The PDK used here is ASAP7 with modified .lib files: the timing, capacitance and power values were changed, while the .lef, .gds and wire RC files are unchanged. All results below are for the modified .lib, and differ from what the original PDK gives.

File: src/rtl/mem_arb_pkg.sv
// Shared types, widths and requester codes for the three-way memory read arbiter.
package mem_arb_pkg;

    localparam int ADDR_W           = 32;
    localparam int LEN_W            = 8;
    localparam int ID_W             = 2;
    localparam int DATA_W           = 64;
    localparam int MAX_BEATS_DEF    = 8;
    localparam int STARVE_LIMIT_DEF = 4;

    typedef enum logic [1:0] {
        ST_IDLE = 2'd0,
        ST_ADDR = 2'd1,
        ST_DATA = 2'd2
    } arb_state_e;

    localparam logic [ID_W-1:0] REQ_DC = 2'd0;
    localparam logic [ID_W-1:0] REQ_IC = 2'd1;
    localparam logic [ID_W-1:0] REQ_PF = 2'd2;

    // Beat count used for burst tracking; the forwarded ARLEN is never altered.
    function automatic logic [LEN_W-1:0] clamp_len(input logic [LEN_W-1:0] len,
                                                   input logic [LEN_W-1:0] max_len);
        if (len > max_len) begin
            return max_len;
        end else begin
            return len;
        end
    endfunction

endpackage

File: src/rtl/axi_read_if.sv
// Simplified AXI read-address and read-data channel bundles (ARLEN is a beat count).
interface axi_read_address;
    import mem_arb_pkg::*;

    logic              arvalid;
    logic              arready;
    logic [ADDR_W-1:0] araddr;
    logic [LEN_W-1:0]  arlen;
    logic [ID_W-1:0]   arid;

    modport master (output arvalid, output araddr, output arlen, output arid, input arready);
    modport slave  (input arvalid, input araddr, input arlen, input arid, output arready);
endinterface

interface axi_read_data;
    import mem_arb_pkg::*;

    logic              rvalid;
    logic              rready;
    logic [DATA_W-1:0] rdata;

    modport master (input rvalid, input rdata, output rready);
    modport slave  (output rvalid, output rdata, input rready);
endinterface

File: src/rtl/mem_arb_picker.sv
// Combinational winner selection: fixed priority dc > ic > pf, unless pf is promoted.
module mem_arb_picker
    import mem_arb_pkg::*;
(
    input  logic            dc_req,
    input  logic            ic_req,
    input  logic            pf_req,
    input  logic            pf_promote,
    output logic            any_req,
    output logic [ID_W-1:0] winner
);

    // Priority encoder with starvation override for the prefetcher.
    always_comb begin
        any_req = dc_req | ic_req | pf_req;
        winner  = REQ_DC;
        if (pf_req && pf_promote) begin
            winner = REQ_PF;
        end else if (dc_req) begin
            winner = REQ_DC;
        end else if (ic_req) begin
            winner = REQ_IC;
        end else if (pf_req) begin
            winner = REQ_PF;
        end else begin
            winner = REQ_DC;
        end
    end

endmodule

File: src/rtl/mem_read_arbiter.sv
// Arbitrates D-cache, I-cache and prefetch read bursts onto one memory read port,
// one transaction outstanding at a time.
module mem_read_arbiter
    import mem_arb_pkg::*;
#(
    parameter int STARVE_LIMIT = STARVE_LIMIT_DEF,
    parameter int MAX_BEATS    = MAX_BEATS_DEF
)
(
    input  logic           clk,
    input  logic           rst_n,
    axi_read_address.slave dc_ra,
    axi_read_data.slave    dc_rd,
    axi_read_address.slave ic_ra,
    axi_read_data.slave    ic_rd,
    axi_read_address.slave pf_ra,
    axi_read_data.slave    pf_rd,
    axi_read_address.master mem_ra,
    axi_read_data.master   mem_rd
);

    localparam int STV_W = $clog2(STARVE_LIMIT + 1);
    localparam logic [STV_W-1:0] STV_MAX  = STV_W'(STARVE_LIMIT);
    localparam logic [STV_W-1:0] STV_ONE  = STV_W'(1);
    localparam logic [STV_W-1:0] STV_ZERO = STV_W'(0);
    localparam logic [LEN_W-1:0] LEN_MAX  = LEN_W'(MAX_BEATS);
    localparam logic [LEN_W-1:0] LEN_ONE  = LEN_W'(1);
    localparam logic [LEN_W-1:0] LEN_ZERO = LEN_W'(0);

    arb_state_e        state_r,    state_nxt_s;
    logic [ID_W-1:0]   grant_r,    grant_nxt_s;
    logic [ADDR_W-1:0] araddr_r,   araddr_nxt_s;
    logic [LEN_W-1:0]  arlen_r,    arlen_nxt_s;
    logic [LEN_W-1:0]  beat_lim_r, beat_lim_nxt_s;
    logic [LEN_W-1:0]  beat_cnt_r, beat_cnt_nxt_s;
    logic [STV_W-1:0]  starve_r,   starve_nxt_s;

    logic              any_req_s;
    logic [ID_W-1:0]   winner_s;
    logic              pf_promote_s;
    logic [ADDR_W-1:0] sel_addr_s;
    logic [LEN_W-1:0]  sel_len_s;
    logic              in_addr_s;
    logic              in_data_s;
    logic              ar_hs_s;
    logic              rd_hs_s;
    logic              gnt_rready_s;
    logic              unused_arid_s;

    // Requester ARIDs are replaced by the requester code on the memory side.
    assign unused_arid_s = ^{dc_ra.arid, ic_ra.arid, pf_ra.arid};

    assign pf_promote_s = (starve_r == STV_MAX);

    mem_arb_picker u_picker (
        .dc_req     (dc_ra.arvalid),
        .ic_req     (ic_ra.arvalid),
        .pf_req     (pf_ra.arvalid),
        .pf_promote (pf_promote_s),
        .any_req    (any_req_s),
        .winner     (winner_s)
    );

    // Address and length of the arbitration winner, captured on grant.
    always_comb begin
        sel_addr_s = dc_ra.araddr;
        sel_len_s  = dc_ra.arlen;
        case (winner_s)
            REQ_DC: begin
                sel_addr_s = dc_ra.araddr;
                sel_len_s  = dc_ra.arlen;
            end
            REQ_IC: begin
                sel_addr_s = ic_ra.araddr;
                sel_len_s  = ic_ra.arlen;
            end
            REQ_PF: begin
                sel_addr_s = pf_ra.araddr;
                sel_len_s  = pf_ra.arlen;
            end
            default: begin
                sel_addr_s = dc_ra.araddr;
                sel_len_s  = dc_ra.arlen;
            end
        endcase
    end

    // Read-ready of whichever requester currently owns the data channel.
    always_comb begin
        gnt_rready_s = 1'b0;
        case (grant_r)
            REQ_DC:  gnt_rready_s = dc_rd.rready;
            REQ_IC:  gnt_rready_s = ic_rd.rready;
            REQ_PF:  gnt_rready_s = pf_rd.rready;
            default: gnt_rready_s = 1'b0;
        endcase
    end

    // Outputs are gated by rst_n so nothing leaks while reset is held.
    // A zero-length burst never opens the data channel.
    assign in_addr_s = rst_n & (state_r == ST_ADDR);
    assign in_data_s = rst_n & (state_r == ST_DATA) & (beat_lim_r != LEN_ZERO);
    assign ar_hs_s   = in_addr_s & mem_ra.arready;
    assign rd_hs_s   = mem_rd.rvalid & mem_rd.rready;

    assign mem_ra.arvalid = in_addr_s;
    assign mem_ra.araddr  = araddr_r;
    assign mem_ra.arlen   = arlen_r;
    assign mem_ra.arid    = grant_r;

    assign dc_ra.arready = ar_hs_s & (grant_r == REQ_DC);
    assign ic_ra.arready = ar_hs_s & (grant_r == REQ_IC);
    assign pf_ra.arready = ar_hs_s & (grant_r == REQ_PF);

    assign mem_rd.rready = in_data_s & gnt_rready_s;

    assign dc_rd.rvalid = in_data_s & mem_rd.rvalid & (grant_r == REQ_DC);
    assign ic_rd.rvalid = in_data_s & mem_rd.rvalid & (grant_r == REQ_IC);
    assign pf_rd.rvalid = in_data_s & mem_rd.rvalid & (grant_r == REQ_PF);

    assign dc_rd.rdata = mem_rd.rdata;
    assign ic_rd.rdata = mem_rd.rdata;
    assign pf_rd.rdata = mem_rd.rdata;

    // Next-state logic: arbitration in IDLE, address handshake, beat counting.
    always_comb begin
        state_nxt_s    = state_r;
        grant_nxt_s    = grant_r;
        araddr_nxt_s   = araddr_r;
        arlen_nxt_s    = arlen_r;
        beat_lim_nxt_s = beat_lim_r;
        beat_cnt_nxt_s = beat_cnt_r;
        starve_nxt_s   = starve_r;
        case (state_r)
            ST_IDLE: begin
                if (any_req_s) begin
                    state_nxt_s    = ST_ADDR;
                    grant_nxt_s    = winner_s;
                    araddr_nxt_s   = sel_addr_s;
                    arlen_nxt_s    = sel_len_s;
                    beat_lim_nxt_s = clamp_len(sel_len_s, LEN_MAX);
                    beat_cnt_nxt_s = LEN_ZERO;
                    if (winner_s == REQ_PF) begin
                        starve_nxt_s = STV_ZERO;
                    end else if (pf_ra.arvalid && (starve_r != STV_MAX)) begin
                        starve_nxt_s = starve_r + STV_ONE;
                    end else begin
                        starve_nxt_s = starve_r;
                    end
                end else begin
                    state_nxt_s = ST_IDLE;
                end
            end
            ST_ADDR: begin
                if (mem_ra.arready) begin
                    state_nxt_s = ST_DATA;
                end else begin
                    state_nxt_s = ST_ADDR;
                end
            end
            ST_DATA: begin
                if (beat_lim_r == LEN_ZERO) begin
                    state_nxt_s = ST_IDLE;
                end else if (rd_hs_s) begin
                    beat_cnt_nxt_s = beat_cnt_r + LEN_ONE;
                    if ((beat_cnt_r + LEN_ONE) == beat_lim_r) begin
                        state_nxt_s = ST_IDLE;
                    end else begin
                        state_nxt_s = ST_DATA;
                    end
                end else begin
                    state_nxt_s = ST_DATA;
                end
            end
            default: begin
                state_nxt_s = ST_IDLE;
            end
        endcase
    end

    // State and transaction registers with synchronous active-low reset.
    always_ff @(posedge clk) begin
        if (!rst_n) begin
            state_r    <= ST_IDLE;
            grant_r    <= REQ_DC;
            araddr_r   <= {ADDR_W{1'b0}};
            arlen_r    <= LEN_ZERO;
            beat_lim_r <= LEN_ZERO;
            beat_cnt_r <= LEN_ZERO;
            starve_r   <= STV_ZERO;
        end else begin
            state_r    <= state_nxt_s;
            grant_r    <= grant_nxt_s;
            araddr_r   <= araddr_nxt_s;
            arlen_r    <= arlen_nxt_s;
            beat_lim_r <= beat_lim_nxt_s;
            beat_cnt_r <= beat_cnt_nxt_s;
            starve_r   <= starve_nxt_s;
        end
    end

endmodule

File: src/flat_wrapper.sv
// flat-port wrapper written by rule: the top's interface ports become plain ports
module mem_read_arbiter_flat import mem_arb_pkg::*;
#(
    parameter int STARVE_LIMIT = STARVE_LIMIT_DEF,
    parameter int MAX_BEATS    = MAX_BEATS_DEF
)
  (clk, rst_n, dc_ra_arvalid, dc_ra_araddr, dc_ra_arlen, dc_ra_arid, dc_ra_arready, dc_rd_rvalid, dc_rd_rdata, dc_rd_rready, ic_ra_arvalid, ic_ra_araddr, ic_ra_arlen, ic_ra_arid, ic_ra_arready, ic_rd_rvalid, ic_rd_rdata, ic_rd_rready, pf_ra_arvalid, pf_ra_araddr, pf_ra_arlen, pf_ra_arid, pf_ra_arready, pf_rd_rvalid, pf_rd_rdata, pf_rd_rready, mem_ra_arvalid, mem_ra_araddr, mem_ra_arlen, mem_ra_arid, mem_ra_arready, mem_rd_rvalid, mem_rd_rdata, mem_rd_rready);
  axi_read_address dc_ra_i ();
  axi_read_data dc_rd_i ();
  axi_read_address ic_ra_i ();
  axi_read_data ic_rd_i ();
  axi_read_address pf_ra_i ();
  axi_read_data pf_rd_i ();
  axi_read_address mem_ra_i ();
  axi_read_data mem_rd_i ();
  input  logic clk;
  input  logic rst_n;
  input wire logic [$bits(dc_ra_i.arvalid)-1:0] dc_ra_arvalid;
  input wire logic [$bits(dc_ra_i.araddr)-1:0] dc_ra_araddr;
  input wire logic [$bits(dc_ra_i.arlen)-1:0] dc_ra_arlen;
  input wire logic [$bits(dc_ra_i.arid)-1:0] dc_ra_arid;
  output wire logic [$bits(dc_ra_i.arready)-1:0] dc_ra_arready;
  output wire logic [$bits(dc_rd_i.rvalid)-1:0] dc_rd_rvalid;
  output wire logic [$bits(dc_rd_i.rdata)-1:0] dc_rd_rdata;
  input wire logic [$bits(dc_rd_i.rready)-1:0] dc_rd_rready;
  input wire logic [$bits(ic_ra_i.arvalid)-1:0] ic_ra_arvalid;
  input wire logic [$bits(ic_ra_i.araddr)-1:0] ic_ra_araddr;
  input wire logic [$bits(ic_ra_i.arlen)-1:0] ic_ra_arlen;
  input wire logic [$bits(ic_ra_i.arid)-1:0] ic_ra_arid;
  output wire logic [$bits(ic_ra_i.arready)-1:0] ic_ra_arready;
  output wire logic [$bits(ic_rd_i.rvalid)-1:0] ic_rd_rvalid;
  output wire logic [$bits(ic_rd_i.rdata)-1:0] ic_rd_rdata;
  input wire logic [$bits(ic_rd_i.rready)-1:0] ic_rd_rready;
  input wire logic [$bits(pf_ra_i.arvalid)-1:0] pf_ra_arvalid;
  input wire logic [$bits(pf_ra_i.araddr)-1:0] pf_ra_araddr;
  input wire logic [$bits(pf_ra_i.arlen)-1:0] pf_ra_arlen;
  input wire logic [$bits(pf_ra_i.arid)-1:0] pf_ra_arid;
  output wire logic [$bits(pf_ra_i.arready)-1:0] pf_ra_arready;
  output wire logic [$bits(pf_rd_i.rvalid)-1:0] pf_rd_rvalid;
  output wire logic [$bits(pf_rd_i.rdata)-1:0] pf_rd_rdata;
  input wire logic [$bits(pf_rd_i.rready)-1:0] pf_rd_rready;
  output wire logic [$bits(mem_ra_i.arvalid)-1:0] mem_ra_arvalid;
  output wire logic [$bits(mem_ra_i.araddr)-1:0] mem_ra_araddr;
  output wire logic [$bits(mem_ra_i.arlen)-1:0] mem_ra_arlen;
  output wire logic [$bits(mem_ra_i.arid)-1:0] mem_ra_arid;
  input wire logic [$bits(mem_ra_i.arready)-1:0] mem_ra_arready;
  input wire logic [$bits(mem_rd_i.rvalid)-1:0] mem_rd_rvalid;
  input wire logic [$bits(mem_rd_i.rdata)-1:0] mem_rd_rdata;
  output wire logic [$bits(mem_rd_i.rready)-1:0] mem_rd_rready;
  assign dc_ra_i.arvalid = dc_ra_arvalid;
  assign dc_ra_i.araddr = dc_ra_araddr;
  assign dc_ra_i.arlen = dc_ra_arlen;
  assign dc_ra_i.arid = dc_ra_arid;
  assign dc_ra_arready = dc_ra_i.arready;
  assign dc_rd_rvalid = dc_rd_i.rvalid;
  assign dc_rd_rdata = dc_rd_i.rdata;
  assign dc_rd_i.rready = dc_rd_rready;
  assign ic_ra_i.arvalid = ic_ra_arvalid;
  assign ic_ra_i.araddr = ic_ra_araddr;
  assign ic_ra_i.arlen = ic_ra_arlen;
  assign ic_ra_i.arid = ic_ra_arid;
  assign ic_ra_arready = ic_ra_i.arready;
  assign ic_rd_rvalid = ic_rd_i.rvalid;
  assign ic_rd_rdata = ic_rd_i.rdata;
  assign ic_rd_i.rready = ic_rd_rready;
  assign pf_ra_i.arvalid = pf_ra_arvalid;
  assign pf_ra_i.araddr = pf_ra_araddr;
  assign pf_ra_i.arlen = pf_ra_arlen;
  assign pf_ra_i.arid = pf_ra_arid;
  assign pf_ra_arready = pf_ra_i.arready;
  assign pf_rd_rvalid = pf_rd_i.rvalid;
  assign pf_rd_rdata = pf_rd_i.rdata;
  assign pf_rd_i.rready = pf_rd_rready;
  assign mem_ra_arvalid = mem_ra_i.arvalid;
  assign mem_ra_araddr = mem_ra_i.araddr;
  assign mem_ra_arlen = mem_ra_i.arlen;
  assign mem_ra_arid = mem_ra_i.arid;
  assign mem_ra_i.arready = mem_ra_arready;
  assign mem_rd_i.rvalid = mem_rd_rvalid;
  assign mem_rd_i.rdata = mem_rd_rdata;
  assign mem_rd_rready = mem_rd_i.rready;
  mem_read_arbiter #(.STARVE_LIMIT(STARVE_LIMIT), .MAX_BEATS(MAX_BEATS)) u_core (.clk(clk), .rst_n(rst_n), .dc_ra(dc_ra_i), .dc_rd(dc_rd_i), .ic_ra(ic_ra_i), .ic_rd(ic_rd_i), .pf_ra(pf_ra_i), .pf_rd(pf_rd_i), .mem_ra(mem_ra_i), .mem_rd(mem_rd_i));
endmodule
File: config.mk
export PLATFORM = asap7
export DESIGN_NAME = mem_read_arbiter_flat
export DESIGN_NICKNAME = d
export VERILOG_FILES = /design/src/rtl/mem_arb_pkg.sv /design/src/rtl/axi_read_if.sv /design/src/rtl/mem_arb_picker.sv /design/src/rtl/mem_read_arbiter.sv /design/src/flat_wrapper.sv
export SDC_FILE = /design/constraint.sdc
export NUM_CORES = 1
export LEC_CHECK = 0
export BUFFER_PORTS_ARGS = -buffer_cell BUFx2_ASAP7_75t_R
export CORE_ASPECT_RATIO = 1.4
export CORE_MARGIN = 2
export CORE_UTILIZATION = 40
export CORNER = TC
export CTS_CLUSTER_DIAMETER = 8
export DETAILED_ROUTE_END_ITERATION = 6
export PLACE_DENSITY = 0.81
export REMOVE_ABC_BUFFERS = 1
export SETUP_SLACK_MARGIN = 10.0
export SYNTH_ARGS = -nofsm -noshare
export SYNTH_HDL_FRONTEND = slang
export SYNTH_SLANG_ARGS = --single-unit
export TC_NLDM_LIB_FILES = /design/modified/asap7sc7p5t_AO_RVT_TT_nldm_211120.lib /design/modified/asap7sc7p5t_INVBUF_RVT_TT_nldm_220122.lib /design/modified/asap7sc7p5t_OA_RVT_TT_nldm_211120.lib /design/modified/asap7sc7p5t_SIMPLE_RVT_TT_nldm_211120.lib /design/modified/asap7sc7p5t_SEQ_RVT_TT_nldm_220123.lib
File: constraint.sdc
# times in ps, capacitances in fF
create_clock -name clk -period 965 [get_ports clk]
set_input_delay 144.75 -clock clk [delete_from_list [all_inputs] [get_ports clk]]
set_output_delay 144.75 -clock clk [all_outputs]
set_load 3 [all_outputs]
File: asap7_excerpts/config.mk
# Some lines of asap7/config.mk
# A value set with ?= is a default, which the design's own settings replace.
export DONT_USE_CELLS          = *x1p*_ASAP7* *xp*_ASAP7*
export DONT_USE_CELLS          += SDF* ICG*
export PLACE_DENSITY ?= 0.60
export MIN_ROUTING_LAYER       ?= M2
export MIN_CLK_ROUTING_LAYER   ?= M4
export MAX_ROUTING_LAYER       ?= M7
File: asap7_excerpts/tech.lef
# Some lines of asap7/lef/asap7_tech_1x_201209.lef
LAYER M1
  TYPE ROUTING ;
  DIRECTION VERTICAL ;
  PITCH 0.036 ;
  WIDTH 0.018 ;
END M1
LAYER M2
  TYPE ROUTING ;
  DIRECTION HORIZONTAL ;
  WIDTH 0.018 ;
  PITCH 0.045 0.036 ;
END M2
LAYER M3
  TYPE ROUTING ;
  DIRECTION VERTICAL ;
  PITCH 0.036 ;
  WIDTH 0.018 ;
END M3
LAYER M4
  TYPE ROUTING ;
  DIRECTION HORIZONTAL ;
  PITCH 0.048 ;
  WIDTH 0.024 ;
END M4
LAYER M5
  TYPE ROUTING ;
  DIRECTION VERTICAL ;
  PITCH 0.048 ;
  WIDTH 0.024 ;
END M5
LAYER M6
  TYPE ROUTING ;
  DIRECTION HORIZONTAL ;
  PITCH 0.064 ;
  WIDTH 0.032 ;
END M6
LAYER M7
  TYPE ROUTING ;
  DIRECTION VERTICAL ;
  PITCH 0.064 ;
  WIDTH 0.032 ;
  TYPE ROUTING ;
  DIRECTION VERTICAL ;
END M7
# Some lines of asap7/lef/asap7sc7p5t_28_R_1x_220121a.lef
SITE asap7sc7p5t
  CLASS CORE ;
  SIZE 0.054 BY 0.270 ;
END asap7sc7p5t
File: asap7_excerpts/setRC.tcl
# Some lines of asap7/setRC.tcl
# kohm/um and fF/um, for estimates until the routed wires are extracted.
set_layer_rc -layer M2 -resistance 4.62311E-02 -capacitance 1.84542E-01
set_layer_rc -layer M3 -resistance 3.63251E-02 -capacitance 1.53955E-01
set_layer_rc -layer M4 -resistance 2.03083E-02 -capacitance 1.89434E-01
set_layer_rc -layer M5 -resistance 1.93005E-02 -capacitance 1.71593E-01
set_layer_rc -layer M6 -resistance 1.18619E-02 -capacitance 1.76146E-01
set_layer_rc -layer M7 -resistance 1.25311E-02 -capacitance 1.47030E-01
set_wire_rc -signal -resistance 3.23151E-02 -capacitance 1.73323E-01
set_wire_rc -clock -resistance 5.13971E-02 -capacitance 1.44549E-01
File: asap7_excerpts/modified/cells.lib
/* Modified .lib (not the original ASAP7 values) */
/* An excerpt, not the whole library; the values are the modified ones that the flow read. It holds,
   for a selection of cell families, the type with the most total area after synthesis (run 1). It
   also covers part of the worst setup path after layout (run 1). Some of that path's arcs have
   their delay table, with only the index points near the path's slews and loads. Further tables are
   examples, with their first few index points only. Units and nominal conditions, the same in each
   file, are given once. Other cells, attributes and tables are omitted. */
/* /design/modified/asap7sc7p5t_AO_RVT_TT_nldm_211120.lib (modified) */
library (asap7sc7p5t_AO_RVT_TT_nldm_211120) {
  delay_model : table_lookup;
  capacitive_load_unit (1,ff);
  leakage_power_unit : "1pW";
  time_unit : "1ps";
  voltage_unit : "1V";
  input_threshold_pct_fall : 50;
  input_threshold_pct_rise : 50;
  nom_voltage : 0.7;
  output_threshold_pct_fall : 50;
  output_threshold_pct_rise : 50;
  slew_lower_threshold_pct_fall : 10;
  slew_lower_threshold_pct_rise : 10;
  slew_upper_threshold_pct_fall : 90;
  slew_upper_threshold_pct_rise : 90;
  lu_table_template (delay_template_7x7_x1) {
    variable_1 : input_net_transition;
    variable_2 : total_output_net_capacitance;
  }
  cell (AO221x1_ASAP7_75t_R) {
    area : 0.1458;
    leakage_power () {
      value : 67.3206;
    }
    pin (Y) {
      direction : output;
      function : "(A1 * A2) + (B1 * B2) + (C)";
      timing () {
        related_pin : "A1";
        timing_sense : positive_unate;
        timing_type : combinational;
        cell_rise (delay_template_7x7_x1) {
          index_1 ("5, 10");
          index_2 ("0.72, 1.44, 2.88");
          values ( \
            "29.9412, 34.391, 42.0203", \
            "31.626, 36.0718, 43.7006" \
          );
        }
      }
    }
    pin (A1) {
      direction : input;
      capacitance : 0.467191;
      rise_capacitance : 0.460272;
      fall_capacitance : 0.467191;
    }
    pin (A2) {
      direction : input;
      capacitance : 0.43323;
      rise_capacitance : 0.431038;
      fall_capacitance : 0.43323;
    }
    pin (B1) {
      direction : input;
      capacitance : 0.512658;
      rise_capacitance : 0.512469;
      fall_capacitance : 0.512658;
    }
    pin (B2) {
      direction : input;
      capacitance : 0.480104;
      rise_capacitance : 0.480104;
      fall_capacitance : 0.474611;
    }
    pin (C) {
      direction : input;
      capacitance : 0.476841;
      rise_capacitance : 0.470499;
      fall_capacitance : 0.476841;
    }
  }
}
/* /design/modified/asap7sc7p5t_INVBUF_RVT_TT_nldm_220122.lib (modified) */
library (asap7sc7p5t_INVBUF_RVT_TT_nldm_211120) {
  lu_table_template (delay_template_7x7_x1) {
    variable_1 : input_net_transition;
    variable_2 : total_output_net_capacitance;
  }
  power_lut_template (power_template_7x7_x1) {
    variable_1 : input_transition_time;
    variable_2 : total_output_net_capacitance;
  }
  cell (BUFx2_ASAP7_75t_R) {
    area : 0.0729;
    leakage_power () {
      value : 87.3126;
    }
    pin (Y) {
      direction : output;
      function : "A";
      timing () {
        related_pin : "A";
        timing_sense : positive_unate;
        timing_type : combinational;
        cell_rise (delay_template_7x7_x1) {
          index_1 ("5, 10, 20, 40");
          index_2 ("2.88, 5.76, 11.52, 23.04, 46.08, 92.16");
          values ( \
            "26.6431, 34.504, 49.5533, 79.2648, 138.549, 256.99", \
            "28.8903, 36.8952, 51.8549, 81.5337, 140.825, 259.267", \
            "33.1695, 40.9956, 55.9519, 85.692, 144.984, 263.428", \
            "40.352, 48.2598, 63.28, 92.9438, 152.214, 270.68" \
          );
        }
      }
      internal_power () {
        related_pin : "A";
        rise_power (power_template_7x7_x1) {
          index_1 ("5, 10, 20");
          index_2 ("1.44, 2.88, 5.76");
          values ( \
            "0.198124, 0.207599, 0.216154", \
            "0.193969, 0.202657, 0.212346", \
            "0.18532, 0.190866, 0.197087" \
          );
        }
      }
    }
    pin (A) {
      direction : input;
      capacitance : 0.55565;
      rise_capacitance : 0.55565;
      fall_capacitance : 0.555599;
    }
  }
  cell (INVx1_ASAP7_75t_R) {
    area : 0.04374;
    leakage_power () {
      value : 22.5099;
    }
    pin (Y) {
      direction : output;
      function : "!A";
      timing () {
        related_pin : "A";
        timing_sense : negative_unate;
        timing_type : combinational;
        cell_rise (delay_template_7x7_x1) {
          index_1 ("5, 10");
          index_2 ("0.72, 1.44");
          values ( \
            "10.7752, 15.3524", \
            "13.571, 18.1208" \
          );
        }
      }
    }
    pin (A) {
      direction : input;
      capacitance : 0.675722;
      rise_capacitance : 0.675722;
      fall_capacitance : 0.675415;
    }
  }
}
/* /design/modified/asap7sc7p5t_OA_RVT_TT_nldm_211120.lib (modified) */
library (asap7sc7p5t_OA_RVT_TT_nldm_211120) {
  lu_table_template (delay_template_7x7_x1) {
    variable_1 : input_net_transition;
    variable_2 : total_output_net_capacitance;
  }
  power_lut_template (power_template_7x7_x1) {
    variable_1 : input_transition_time;
    variable_2 : total_output_net_capacitance;
  }
  cell (OA211x2_ASAP7_75t_R) {
    area : 0.11664;
    leakage_power () {
      value : 64.9629;
    }
    pin (Y) {
      direction : output;
      function : "(A1 * B * C) + (A2 * B * C)";
      timing () {
        related_pin : "A1";
        timing_sense : positive_unate;
        timing_type : combinational;
        cell_rise (delay_template_7x7_x1) {
          index_1 ("5, 10");
          index_2 ("1.44, 2.88");
          values ( \
            "32.0405, 37.1396", \
            "33.7566, 38.8621" \
          );
        }
      }
      internal_power () {
        related_pin : "C";
        when : "(!A1 * A2 * B)";
        rise_power (power_template_7x7_x1) {
          index_1 ("5, 10, 20");
          index_2 ("1.44, 2.88");
          values ( \
            "0.215292, 0.222364", \
            "0.213037, 0.220268", \
            "0.211431, 0.218108" \
          );
        }
      }
    }
    pin (A1) {
      direction : input;
      capacitance : 0.444164;
      rise_capacitance : 0.439642;
      fall_capacitance : 0.444164;
    }
    pin (A2) {
      direction : input;
      capacitance : 0.470386;
      rise_capacitance : 0.470152;
      fall_capacitance : 0.470386;
    }
    pin (B) {
      direction : input;
      capacitance : 0.358369;
      rise_capacitance : 0.358369;
      fall_capacitance : 0.35267;
    }
    pin (C) {
      direction : input;
      capacitance : 0.368053;
      rise_capacitance : 0.368053;
      fall_capacitance : 0.360229;
    }
  }
}
/* /design/modified/asap7sc7p5t_SIMPLE_RVT_TT_nldm_211120.lib (modified) */
library (asap7sc7p5t_SIMPLE_RVT_TT_nldm_211120) {
  lu_table_template (delay_template_7x7_x1) {
    variable_1 : input_net_transition;
    variable_2 : total_output_net_capacitance;
  }
  cell (AND2x2_ASAP7_75t_R) {
    area : 0.08748;
    leakage_power () {
      value : 103.352;
    }
    pin (Y) {
      direction : output;
      function : "(A * B)";
    }
    pin (A) {
      direction : input;
      capacitance : 0.488159;
      rise_capacitance : 0.488159;
      fall_capacitance : 0.474804;
    }
    pin (B) {
      direction : input;
      capacitance : 0.531585;
      rise_capacitance : 0.531285;
      fall_capacitance : 0.531585;
    }
  }
  cell (AND3x1_ASAP7_75t_R) {
    area : 0.08748;
    pin (Y) {
      direction : output;
      function : "(A * B * C)";
      timing () {
        related_pin : "A";
        timing_sense : positive_unate;
        timing_type : combinational;
        cell_rise (delay_template_7x7_x1) {
          index_1 ("160, 320");
          index_2 ("2.88, 5.76, 11.52");
          values ( \
            "78.7488, 95.2043, 126.905", \
            "97.2136, 113.768, 145.394" \
          );
        }
      }
      timing () {
        related_pin : "C";
        timing_sense : positive_unate;
        timing_type : combinational;
        cell_rise (delay_template_7x7_x1) {
          index_1 ("40, 80");
          index_2 ("0.72, 1.44, 2.88");
          values ( \
            "39.6446, 44.8837, 53.8466", \
            "45.7336, 51.0825, 60.2122" \
          );
        }
      }
    }
    pin (A) {
      direction : input;
      capacitance : 0.595653;
      rise_capacitance : 0.594993;
      fall_capacitance : 0.595653;
    }
    pin (B) {
      direction : input;
      capacitance : 0.558545;
      rise_capacitance : 0.558545;
      fall_capacitance : 0.546512;
    }
    pin (C) {
      direction : input;
      capacitance : 0.557813;
      rise_capacitance : 0.557813;
      fall_capacitance : 0.54467;
    }
  }
  cell (NAND2x1_ASAP7_75t_R) {
    area : 0.08748;
    leakage_power () {
      value : 34.6695;
    }
    pin (Y) {
      direction : output;
      function : "(!A) + (!B)";
      timing () {
        related_pin : "A";
        timing_sense : negative_unate;
        timing_type : combinational;
        cell_rise (delay_template_7x7_x1) {
          index_1 ("5, 10");
          index_2 ("0.72, 1.44");
          values ( \
            "12.7638, 16.4098", \
            "14.8738, 18.6394" \
          );
        }
      }
    }
    pin (A) {
      direction : input;
      capacitance : 1.0991;
      rise_capacitance : 1.0991;
      fall_capacitance : 1.05891;
    }
    pin (B) {
      direction : input;
      capacitance : 1.09927;
      rise_capacitance : 1.09762;
      fall_capacitance : 1.09927;
    }
  }
  cell (NOR2x1_ASAP7_75t_R) {
    area : 0.08748;
    leakage_power () {
      value : 42.6727;
    }
    pin (Y) {
      direction : output;
      function : "(!A * !B)";
      timing () {
        related_pin : "A";
        timing_sense : negative_unate;
        timing_type : combinational;
        cell_rise (delay_template_7x7_x1) {
          index_1 ("5, 10");
          index_2 ("0.72, 1.44");
          values ( \
            "9.78094, 12.7377", \
            "11.3655, 14.3456" \
          );
        }
      }
    }
    pin (A) {
      direction : input;
      capacitance : 1.23167;
      rise_capacitance : 1.1854;
      fall_capacitance : 1.23167;
    }
    pin (B) {
      direction : input;
      capacitance : 1.25113;
      rise_capacitance : 1.25113;
      fall_capacitance : 1.24809;
    }
  }
  cell (OR3x1_ASAP7_75t_R) {
    area : 0.08748;
    leakage_power () {
      value : 68.1627;
    }
    pin (Y) {
      direction : output;
      function : "(A) + (B) + (C)";
      timing () {
        related_pin : "A";
        timing_sense : positive_unate;
        timing_type : combinational;
        cell_rise (delay_template_7x7_x1) {
          index_1 ("5, 10");
          index_2 ("0.72, 1.44");
          values ( \
            "11.0429, 13.5829", \
            "12.4337, 14.969" \
          );
        }
      }
    }
    pin (A) {
      direction : input;
      capacitance : 0.810367;
      rise_capacitance : 0.810367;
      fall_capacitance : 0.807494;
    }
    pin (B) {
      direction : input;
      capacitance : 0.757695;
      rise_capacitance : 0.742188;
      fall_capacitance : 0.757695;
    }
    pin (C) {
      direction : input;
      capacitance : 0.758087;
      rise_capacitance : 0.741133;
      fall_capacitance : 0.758087;
    }
  }
  cell (XNOR2x2_ASAP7_75t_R) {
    area : 0.16038;
    leakage_power () {
      value : 184.499;
    }
    pin (Y) {
      direction : output;
      function : "(A * B) + (!A * !B)";
      timing () {
        related_pin : "A";
        timing_sense : positive_unate;
        timing_type : combinational;
        when : "B";
        cell_rise (delay_template_7x7_x1) {
          index_1 ("5, 10");
          index_2 ("1.44, 2.88, 5.76");
          values ( \
            "27.4832, 32.1214, 40.0867", \
            "28.9323, 33.5699, 41.5367" \
          );
        }
      }
    }
    pin (A) {
      direction : input;
      capacitance : 0.972655;
      rise_capacitance : 0.968393;
      fall_capacitance : 0.972655;
    }
    pin (B) {
      direction : input;
      capacitance : 0.940348;
      rise_capacitance : 0.940348;
      fall_capacitance : 0.83577;
    }
  }
}
/* /design/modified/asap7sc7p5t_SEQ_RVT_TT_nldm_220123.lib (modified) */
library (asap7sc7p5t_SEQ_RVT_TT_nldm_220123) {
  lu_table_template (delay_template_7x7) {
    variable_1 : input_net_transition;
    variable_2 : total_output_net_capacitance;
  }
  power_lut_template (passive_power_template_7x1) {
    variable_1 : input_transition_time;
  }
  cell (DFFHQNx1_ASAP7_75t_R) {
    area : 0.2916;
    leakage_power () {
      value : 110.274;
    }
    pin (QN) {
      direction : output;
      function : "IQN";
      timing () {
        related_pin : "CLK";
        timing_sense : non_unate;
        timing_type : rising_edge;
        cell_rise (delay_template_7x7) {
          index_1 ("5, 10");
          index_2 ("0.72, 1.44, 2.88");
          values ( \
            "75.9547, 83.8488, 96.7057", \
            "78.7503, 86.6533, 99.513" \
          );
        }
      }
    }
    pin (CLK) {
      direction : input;
      capacitance : 0.617157;
      rise_capacitance : 0.616807;
      fall_capacitance : 0.617157;
      internal_power () {
        when : "(!D * !QN)";
        fall_power (passive_power_template_7x1) {
          index_1 ("5, 10");
          values ( \
            "0.711558, 0.707302" \
          );
        }
      }
    }
    pin (D) {
      direction : input;
      capacitance : 0.726469;
      rise_capacitance : 0.726469;
      fall_capacitance : 0.722418;
    }
    ff (IQN,IQNN) {
      clocked_on : "CLK";
      next_state : "!D";
    }
  }
}
The following results are with the modified .lib, not the original.
-- Use of the excerpt's cells after synthesis (run 1)
- cells by type (cell ; number ; area of all instances (um2)):
    BUFx2 ; 262 ; 19.100
    DFFHQNx1 ; 59 ; 17.204
    OA211x2 ; 46 ; 5.365
    AO221x1 ; 32 ; 4.666
    INVx1 ; 56 ; 2.449
    AND2x2 ; 25 ; 2.187
    AND3x1 ; 16 ; 1.400
    NAND2x1 ; 11 ; 0.962
    XNOR2x2 ; 5 ; 0.802
    OR3x1 ; 9 ; 0.787
    NOR2x1 ; 5 ; 0.437
    types not in the excerpt (22) ; 98 ; 10.804
    total ; 624 ; 66.164

-- Worst setup path after layout (run 1), arc by arc
Extracted parasitics: loads include the wires, and delays are computed at the effective capacitance, not at the whole load.
- path type: input port to output port
- arrival at the input port: 144.8 ps
- arc by arc (cell ; timing arc ; edges ; wire delay to the input (ps) ; input transition (ps) ; load capacitance (fF) ; arc delay (ps) ; output arrival (ps)):
    BUFx2 ; A -> Y ; rise -> rise ; 0.1 ; 0.2 ; 36.91 ; 107.4 ; 252.2
    AND3x1 ; A -> Y ; rise -> rise ; 7.0 ; 232.5 ; 5.52 ; 102.0 ; 361.2
    AND3x1 ; C -> Y ; rise -> rise ; 0.7 ; 78.6 ; 0.58 ; 44.4 ; 406.3
    BUFx2 ; A -> Y ; rise -> rise ; 0.0 ; 18.2 ; 3.40 ; 33.6 ; 440.0
- arrival time: 440.4 ps
- required time: 820.2 ps
- setup slack: 379.9 ps

The following results are with the modified .lib, not the original.
==> summary.md, run 1 <==
For the arrival time of the worst setup path, the log shows 440 ps. The launch point of the worst path was rst_n. The critical path goes through BUFx2 -> AND3x1 -> AND3x1 -> BUFx2.

The final critical path takes up 60.6% of the cycle. In this run, the combinational gates consume 27.9% of the power. The total power per unit cell area is 4060 nW/um2, and the detailed-routing wirelength on M2 is 589 um.

For this design, the slowest cell found on the critical path is BUFx2_ASAP7_75t_R. TritonCTS built the clock tree. The placed instances occupy a cell area of 63.1 um2. The via-per-instance ratio works out to 7.74. Setup slack on the worst reg-to-reg path comes out at 457 ps. For the clock buffer count from CTS, the log shows 9. The total internal power came out at 0.000191 W. Max-cap violations in this run came to 0. The share of final-layout standard cells stronger than drive strength 1 was 53.3%; the total grt overflow was 0. Total of buffers placed on input and output ports: 179. The run gives 669 um as the length of routed M3 wiring.

The width of the die was 14.9 um; the layout overhead on the synthesized area was -1.12%. The clock net in this run drives a total of 59 sinks. The run gives 2.73 mm as the half-perimeter wire length after placement. The post-route minimum period was 585 ps. Buffer cell driving the clock tree root: BUFx4_ASAP7_75t_R. The tools report the final cell utilization of the core as 40.8%.

The effective utilization at floorplan is 41.3%, and the wire length on M4 is 758 um. The logs give 1 for the Yosys warning count and 0 for the max-slew violation count. The tools report the tightest slew margin relative to the limit as 24.3%. The synthesized area per cell came out at 0.106 um2. The share of total power dissipated in sequential elements is 40.1%.

The logs give 0 ps for the final total negative setup slack and 4 for the detailed-routing iteration count for the pre-antenna-repair pass. The topmost layer with routed signal wires is M7. The total global-route track usage is 12.6%.

The path with the worst hold slack has its endpoint at u_core.mem_ra.arlen[7]. Sequential cells were found to cover 26.0% of the synthesized design area. No sink is reached through more buffers than the 2 on the longest clock path. For this design, the CTS-stage hold fixing added 0 buffers. Clock skew on the completed layout was measured at 6.11 ps. In this run, post-CTS repair resized a total of 0 instances.

For the required time at the endpoint of the critical path, the log shows 820 ps. The switching power as a share of total power works out to 28.0%. The class of the tightest hold or removal check was in2reg. The worst setup path is captured at an output pin.

The H-tree was split into 3 levels. Total power for the finished layout comes to 0.000266 W. After synthesis, the netlist uses 33 different library cells. The floorplan has 55 rows.

The worst setup path is launched from an input pin. Counting flops with an async set or reset pin after synthesis yields a share of 0%. The count of cells along the worst hold path is 3, and the largest vdd supply drop is 1.42 mV. Dividing the detail-routed wire length by the instance count gives 4.75 um. The top-level port count came out at 442.

In this run the critical register-to-register path is launched from u_core.starve_r[0]. For this run, the top clock speed supported by timing is 1710 MHz. At the later pin of the worst-skew pair, clock insertion delay measures 86 ps. The run gives 4.03 mm as the wire length of the first global-routing pass.

For the leakage power figure, the log shows 30.6 nW. By startpoint and endpoint, the worst setup path is classified as in2out. For this run, the slowest stage of the critical path takes 107 ps. For the synthesized netlist cell count, the log shows 624. The number of buffers added for setup after CTS was 0.

The worst register-to-register path has a depth of 7. The number of global-route vias before repair came out at 4,770. The tools report the worst hold path startpoint as dc_ra_arlen[7].

The starting DRC count in detailed routing is 201, and the post-route standard cell area excluding fillers is 65.4 um2. The tools report the hold violation total from the final report as 0. Of the total power, the clock network draws 32.0%. The synthesis-stage register bit count was 59. The tools report the area of the die as 286 um2. For this run, the leading register cell type out of synthesis is DFFHQNx1_ASAP7_75t_R.

The worst-margin pin slew is 242 ps. The run finished with clean final reports. The routed layout has 5,146 vias. The most common cell after layout, fill and taps aside was BUFx2_ASAP7_75t_R. Y dimension of the die: 19.2 um. The switching power total was 0.0000744 W; the post-detailed-route DRC marker count was 0. In this run the standard cell core region covers 160 um2. Leaving out fill and tap cells, the most frequent cells in the layout are BUFx2_ASAP7_75t_R, DFFHQNx1_ASAP7_75t_R, INVx1_ASAP7_75t_R. The detail route stage leaves a number of antenna-violating nets equal to 0. The final layout contains 750 nets.

The final standard cell count with taps included and fillers excluded is 665. The run gives 66.2 um2 as the synthesized cell area. The final antenna diode count is 0, and the count of placed standard cells including taps is 649.

After detailed routing, the total wire length is 3.16 mm. At the end of routability-driven placement, the weighted congestion stood at 0.574. For the maximum number of pins on one net before global-route repair, the log shows 64. The final number of setup-violating endpoints is 0, and the clock edge transition at the registers on the reported setup and hold paths is 33 ps.

Setup repair after global routing left no endpoint under its margin. The highest net fanout along the worst path was 63. In this run the critical register-to-register path is captured at u_core.beat_lim_r[2].
-- synthesized netlist by cell type, types with 3 or more instances --
cell type,n,area share [%]
AO32x2_ASAP7_75t_R,3,0.59
AO21x1_ASAP7_75t_R,36,4.8
OR2x2_ASAP7_75t_R,4,0.53
OA21x2_ASAP7_75t_R,9,1.4
AND2x2_ASAP7_75t_R,25,3.3
BUFx2_ASAP7_75t_R,262,29
AND4x1_ASAP7_75t_R,8,1.2
INVx1_ASAP7_75t_R,56,3.7
AOI221x1_ASAP7_75t_R,6,1.9
AND3x1_ASAP7_75t_R,16,2.1
OAI21x1_ASAP7_75t_R,5,0.88
DFFHQNx1_ASAP7_75t_R,59,26
XNOR2x2_ASAP7_75t_R,5,1.2
OA211x2_ASAP7_75t_R,46,8.1
AOI21x1_ASAP7_75t_R,3,0.53
NOR2x1_ASAP7_75t_R,5,0.66
OR3x1_ASAP7_75t_R,9,1.2
BUFx3_ASAP7_75t_R,4,0.53
AO22x1_ASAP7_75t_R,6,1.2
NAND2x1_ASAP7_75t_R,11,1.5
AO221x1_ASAP7_75t_R,32,7.1
-- how the worst max path moves through the flow --
| stage | slack, ps | depth (start not counted) | endpoint |
|---|---|---|---|
| 2_1_floorplan | 417 | 6 | u_core.beat_lim_r[0] |
| 4_1_cts | 379 | 4 | pf_rd_rvalid |
| 3_3_place_gp | 381 | 4 | pf_rd_rvalid |
| 3_5_place_dp | 380 | 4 | pf_rd_rvalid |
| 6_report | 380 | 4 | dc_rd_rvalid |
| 5_1_grt | 362 | 4 | dc_rd_rvalid |
-- layout make-up --
type / instances / area (um2)
clock buffers: 12 / 1.94
repair buffers: 182 / 13.3
clock inverters: 4 / 0.394
multi-input cells: 242 / 26.9
inverters: 56 / 2.45
well taps: 110 / 3.21
fillers: 812 / 95.0
flip-flops and latches: 59 / 17.2
-- kinds of logic (layout without fill, tap and decap cells) --
group / Yosys count / after routing / synth area share, %
compound gates: 150 / 150 / 27.1
simple gates: 85 / 85 / 11.8
flops: 59 / 59 / 26.0
buf+inv: 323 / 254 / 33.3
xor+xnor: 7 / 7 / 1.70
-- metrics by stage --
| step | worst slack [ps] | hold WS (ps) |
|---|---|---|
| 3_5_place_dp | 380 | 95.3 |
| 5_1_grt | 362 | 84.2 |
| 6_report | 380 | 85.6 |
| 2_1_floorplan | 417 | 92.6 |
| 3_3_place_gp | 381 | 94.4 |
| 4_1_cts | 379 | 84.1 |
-- registers in the layout, indices dropped and copies added, names as in the netlist --
| signal | count |
|---|---|
| u_core.state_r | 2 |
| u_core.beat_cnt_r | 8 |
| u_core.beat_lim_r | 4 |
| u_core.mem_ra.arid | 2 |
| u_core.mem_ra.araddr | 32 |
| u_core.starve_r | 3 |
| u_core.mem_ra.arlen | 8 |
-- power groups by stage --
stage	Sequential (W)	Clock [W]	Combinational, W
after global routing	0.000107	0.0000878	0.0000776
after floorplan	0.000110	0	0.0000501
after detailed placement	0.000110	0	0.0000744
after global placement	0.000110	0	0.0000740
after CTS	0.000107	0.0000858	0.0000746
final	0.000106	0.0000850	0.0000742
-- routing by layer --
| layer | track usage [%] | up-vias |
|---|---|---|
| M4 | 15.7 | 448 |
| M2 | 13.2 | 2259 |
| M6 | 6.76 | 76 |
| M7 | 6.21 | - |
| M3 | 11.6 | 487 |
| M5 | 18.6 | 131 |
| M1 | - | 1745 |
-- critical path: cells and delay by family --
family	cells	cell delay [ps]
buffers and inverters	2	141
AND/OR/NAND/NOR	2	146
Note: power is estimated with default switching activity, not from simulation.
==> run 2: changes to the inputs <==
CORE_UTILIZATION = 37   (was 40)
PLACE_DENSITY = 0.79   (was 0.81)
clock period = 500 ps   (was 965 ps; I/O delays follow)
The following results are with the modified .lib, not the original.
==> summary.md, run 2 (synthesized netlist as in run 1, its figures left out) <==
The run finished with clean final reports. The area of the die was 303 um2; the via-per-instance ratio was 7.52. Static timing analysis puts the maximum clock frequency at 2130 MHz. The run gives 0 as the max-slew violation count.

The startpoint type of the worst setup path is a flip-flop. Compared with the post-synthesis result, the final layout area differs by 1.37%. Clock latency on the worst-skew pair, taken at its later pin, is 86 ps. The worst setup path is captured at an output pin.

The core region is 176 um2. The post-route minimum period came out at 470 ps. The number of sinks handled by clock tree synthesis was 59; the post-detailed-route DRC marker count was 0.

Dividing the detail-routed wire length by the instance count gives 4.60 um. At the end of routability-driven placement, the weighted congestion stood at 0.591. For this design, the CTS-stage hold fixing added 0 buffers.

The flip-flop count of the largest register, all copies and words added works out to 32. The library cell used most frequently in the layout, excluding fill and tap cells, is BUFx2_ASAP7_75t_R. Worst slack at placement: 38.2 ps. The worst register-to-register path begins at u_core.starve_r[0].

Once the floorplan was initialized, standard cells occupied 37.6% of the core. Remaining antenna violation count after routing: 0. For this run the aggregate overflow at the end of global routing stands at 0. The logs give 796 um for the wire length on M4 and 2.45 mV for the largest vdd supply drop.

The worst-case clock buffer depth came out at 2. The clock edge transition at the registers on the reported setup and hold paths came out at 32 ps. The count of vias placed by the detailed router is 5,135.

Setup violations remaining at the end of the flow were counted as 0. The y dimension of the die was 19.8 um; the detailed-routing wirelength on M2 was 575 um. The number of clock buffers added by TritonCTS is 9.

For the pin with the worst max-slew slack, the measured transition is 160 ps. For the number of max-cap violations, the log shows 0. The final antenna diode count was 0; the wire length of the first global-routing pass was 3.96 mm. The length of routed M3 wiring is 619 um, and the total global-route track usage is 11.8%. Class of the tightest hold or removal check: in2reg. The arrival time of the worst setup path is 395 ps, and the tightest slew margin relative to the limit is 50.1%. The total power per unit cell area came out at 7950 nW/um2. The number of global-route vias before repair is 4,699, and the final cell utilization of the core is 38.1%. The total of buffers placed on input and output ports works out to 179.

Top-level port count: 442. The net count of the finished layout is 762. In this run the horizontal extent of the chip is 15.3 um. The final worst setup slack was 30.2 ps; the leakage power figure was 32.2 nW. The filler cell count in the final layout is 877, and the number of H-tree levels is 3. Along the worst path, the maximum fanout reaches 7. The run gives 425 ps as the required time at the endpoint of the critical path. The run gives 0 as the hold violation total from the final report. The critical path starts at u_core.beat_lim_r[0]. Of the available clock period, the critical path in the final layout requires 94.0%.

Of the cells placed in the final design, the portion with a size suffix greater than 1 is 54.7%. The library cells used most frequently in the layout, excluding fill and tap cells, are BUFx2_ASAP7_75t_R, DFFHQNx1_ASAP7_75t_R, INVx1_ASAP7_75t_R. The worst hold path begins at dc_ra_arlen[7]. For this block, the routed nets add up to 3.14 mm of wire.

CTS placed an instance of BUFx4_ASAP7_75t_R at the clock tree root. The detailed-routing iteration count for the pre-antenna-repair pass is 4. Row generation in the floorplan step produced 58 rows.

Setup repair after global routing left no endpoint under its margin. The worst setup path is of the reg2out kind. The worst clock skew was 5.78 ps; the half-perimeter wire length after placement was 2.71 mm. For the maximum number of pins on one net before global-route repair, the log shows 40.

TritonCTS built the clock tree. After the first detailed-routing iteration, the DRC count stood at 165.
-- run 2: cell type report --
cell class / count / area (um2) / share of cell area (%)
multi-input cells: 242 / 26.9 / 40.2
repair buffers: 194 / 14.5 / 21.6
clock buffers: 14 / 2.46 / 3.67
clock inverters: 2 / 0.146 / 0.217
inverters: 56 / 2.45 / 3.65
flip-flops and latches: 59 / 17.2 / 25.7
well taps: 116 / 3.38 / 5.04
-- run 2: path summary, 6_finish.rpt --
kind	to	slack [ps]	cells after the start
worst min register to register	u_core.beat_cnt_r[7]	96	2
worst min-delay path	u_core.mem_ra.arlen[7]	16	3
worst max-delay path	ic_rd_rvalid	30	5
worst max register to register	u_core.beat_lim_r[0]	33	6
-- run 2: power breakdown --
part	switching [W]	internal, W
Clock	0.0000655	0.000115
Sequential	0.00000651	0.000198
Combinational	0.0000672	0.0000799
-- run 2: metal layers --
metal  vias to the layer above  global-route usage [%]  share of wire, %
M7                           -                    5.07               4.9
M6                          51                    7.73               7.4
M5                         110                    17.1                24
M4                         436                    15.9                25
M3                         452                    10.2                20
M2                        2317                    12.1                18
M1                        1769                       -                 -
-- run 2: timing repair --
| action | 4_1_cts | 5_1_grt |
|---|---|---|
| setup buffers | 4 | 2 |
| endpoints found under the setup margin | 5 | 4 |
| gates resized for setup | 0 | 2 |
-- run 2: critical path: stages (launching register included) --
cell and delay, ps:
DFFHQNx1_ASAP7_75t_R 103, AND4x1_ASAP7_75t_R 61, NOR3x1_ASAP7_75t_R 28, AND3x2_ASAP7_75t_R 50, AND2x2_ASAP7_75t_R 36, BUFx2_ASAP7_75t_R 31
-- run 2: stage by stage --
| step | power (W) | cells | setup TNS (ps) | instance area (um2) | hold WS (ps) |
|---|---|---|---|---|---|
| final | 0.000533 | 683 | 0 | 67.1 | 15.8 |
| after CTS | 0.000534 | 681 | 0 | 66.9 | 13.4 |
| after global placement | 0.000357 | 661 | 0 | 63.9 | 95.2 |
| after global routing | 0.000547 | 683 | 0 | 67.1 | 12.3 |
| after floorplan | 0.000309 | 357 | -26.2 | 46.6 | 76.1 |
| after detailed placement | 0.000358 | 661 | 0 | 63.9 | 96.6 |
==> run 3: changes to the inputs <==
==> constraint.sdc (replaced) <==
# times in ps, capacitances in fF
create_clock -name clk -period 500 [get_ports clk]
set_input_delay 50 -clock clk [delete_from_list [all_inputs] [get_ports clk]]
set_output_delay 50 -clock clk [all_outputs]
set_load 3 [all_outputs]
The following results are with the modified .lib, not the original.
==> summary.md, run 3 (synthesized netlist as in run 1, its figures left out) <==
In this design, the stage delay of the slowest critical-path cell is 113 ps. The final layout contains 762 nets. The clock edge transition at the registers on the reported setup and hold paths came out at 35 ps. The min-delay analysis places its worst path in the category in2reg. The starting DRC count in detailed routing came out at 148. The floorplan step set the die width to 15.3 um.

The wire length of the first global-routing pass is 3.93 mm, and the final total negative setup slack is 0 ps. The leakage power figure was 31.1 nW; the final estimated routing congestion in global placement was 0.591. The critical path class is reg2out. The largest vdd supply drop is 3.30 mV. Once the clock tree was built, the resizer swapped 0 gates to a different size. Once detail routing completed, the nets flagged for antenna violations numbered 0.

Dividing the detail-routed wire length by the instance count gives 4.56 um. Timing would allow up to 2120 MHz. Global routing used 11.7% of the available tracks across all layers. The worst-margin pin slew was 155 ps. The routed design could run at a clock period as short as 472 ps. The total power per unit cell area is 7450 nW/um2. The critical path goes through INVx1 -> NOR3x1 -> AND3x1 -> AND3x1 -> BUFx2. The share of final-layout standard cells stronger than drive strength 1 works out to 54.3%. Excluding fillers, the count of instances in the completed layout stands at 683.

The overall power is 0.000494 W, and the flip-flop count of the largest register, all copies and words added is 32. The logs give 6.27 ps for the worst clock skew and 4,618 for the number of global-route vias before repair. The top cell types in the final layout, fill and taps aside, are BUFx2_ASAP7_75t_R, DFFHQNx1_ASAP7_75t_R, INVx1_ASAP7_75t_R. During I/O placement, the number of pins put on the boundary was 442. Prior to clock tree synthesis, the placed netlist has a worst setup slack of 47.6 ps. The initialized floorplan defines 58 standard-cell rows. The floorplan step defined a core boundary enclosing 176 um2.

The first detailed-routing pass took 4 iterations. The hold violation total from the final report came out at 0. 0 antenna diodes ended up in the layout. The run gives 62 as the maximum number of pins on one net before global-route repair. Most frequent cell on the critical path: AND3x1_ASAP7_75t_R.

At the worst endpoint, the arrival time is 422 ps. Setup repair after global routing left no endpoint under its margin. Setup violations remaining at the end of the flow were counted as 0. For this run, design rule violations remaining after detail routing come to 0. The worst setup path is captured at an output pin. Number of H-tree levels: 3.

Once the floorplan was initialized, standard cells occupied 37.6% of the core. The logs give 303 um2 for the area of the die and 9 for the clock buffer count from CTS. The layout overhead on the synthesized area was 0.220%; the count of placed standard cells including taps was 662. The final route contains 5,050 vias.

Measured against its own limit, the worst slew margin works out to 51.7%. Number of max-cap violations: 0. The startpoint type of the worst setup path is a flip-flop. TritonCTS built the clock tree. In this run the clock root is driven by a BUFx4_ASAP7_75t_R.

The run gives 0 as the max-slew violation count. Most common cell after layout, fill and taps aside: BUFx2_ASAP7_75t_R. The total of buffers placed on input and output ports works out to 179. The slowest stage of the critical path belongs to the cell DFFHQNx1_ASAP7_75t_R.

The tools report the overall routed net length as 3.12 mm. CTS saw 59 sinks. Summed over all layers, the global routing overflow is 0.

Dividing the detail-routed via count by the number of cells gives 7.39. In this run the worst path has a maximum fanout of 7. Data on the critical path is required at its endpoint by 450 ps.

After layout, the worst path uses 94.4% of the clock period. The later pin in the worst-skew pair is clocked with a latency of 87 ps. The run finished with clean final reports. From bottom edge to top edge, the die measures 19.8 um. Detailed placement ended at an HPWL of 2.68 mm. The final worst setup slack came out at 27.9 ps. Counting along the longest clock path gives a buffer depth of 2.
==> run 3: changes by cell type in the layout (fill, tap and decap cells not counted), moves of 2 or more <==
cell,delta
INVx5_ASAP7_75t_R,+4
BUFx24_ASAP7_75t_R,-2
BUFx3_ASAP7_75t_R,-3
BUFx2_ASAP7_75t_R,+3
==> run 3: repair_timing <==
action	in CTS	in global routing
hold buffers	3	0
setup buffers	0	2
endpoints found under the hold margin	2	0
endpoints found under the setup margin	0	5
==> run 3: worst paths after layout <==
kind | start | end | slack, ps | cells past startpoint
worst max register to register | u_core.starve_r[0] | u_core.mem_ra.araddr[17] | 46 | 8
worst max-delay path | u_core.state_r[0] | dc_rd_rvalid | 28 | 5
worst min-delay path | mem_ra_arready | u_core.state_r[0] | 15 | 4
worst min register to register | u_core.beat_cnt_r[7] | u_core.beat_cnt_r[7] | 96 | 2
==> run 3: routing by layer <==
metal	wire length, um	global-route usage [%]	share of wire [%]	up-vias
M1	-	-	-	1769
M2	564	12.0	18	2244
M3	599	10.0	19	442
M4	808	15.9	26	427
M5	758	16.8	24	119
M6	232	7.73	7.4	49
M7	153	5.07	4.9	-
==> run 3: layout make-up <==
cell class | count | area (um2)
fill | 858 | 110
multi-input combinational | 242 | 26.9
sequential | 59 | 17.2
timing repair buffer | 194 | 14.4
tap | 116 | 3.38
inverter | 56 | 2.45
clock buffer | 11 | 1.50
clock inverter | 5 | 0.481
==> run 3: worst max-delay path, delay by kind of cell (launching register included) <==
kind / cells / cell delay (ps)
buf+inv: 2 / 81
simple gates: 3 / 139
flops: 1 / 113
==> run 3: power breakdown <==
group	switching (W)	leakage, nW	internal [W]
logic	0.0000662	23.2	0.0000793
registers	0.00000713	6.38	0.000198
clock network	0.0000712	1.54	0.0000721
==> run 3: metrics by stage <==
step / hold WS (ps) / instance area (um2) / utilization (%)
final: 15.0 / 66.3 / 37.7
after global routing: 13.6 / 66.3 / 37.7
after CTS: 15.1 / 66.1 / 37.6
after detailed placement: 93.4 / 63.9 / 36.3
after global placement: 92.9 / 63.9 / 36.3
after floorplan: 51.1 / 46.6 / -
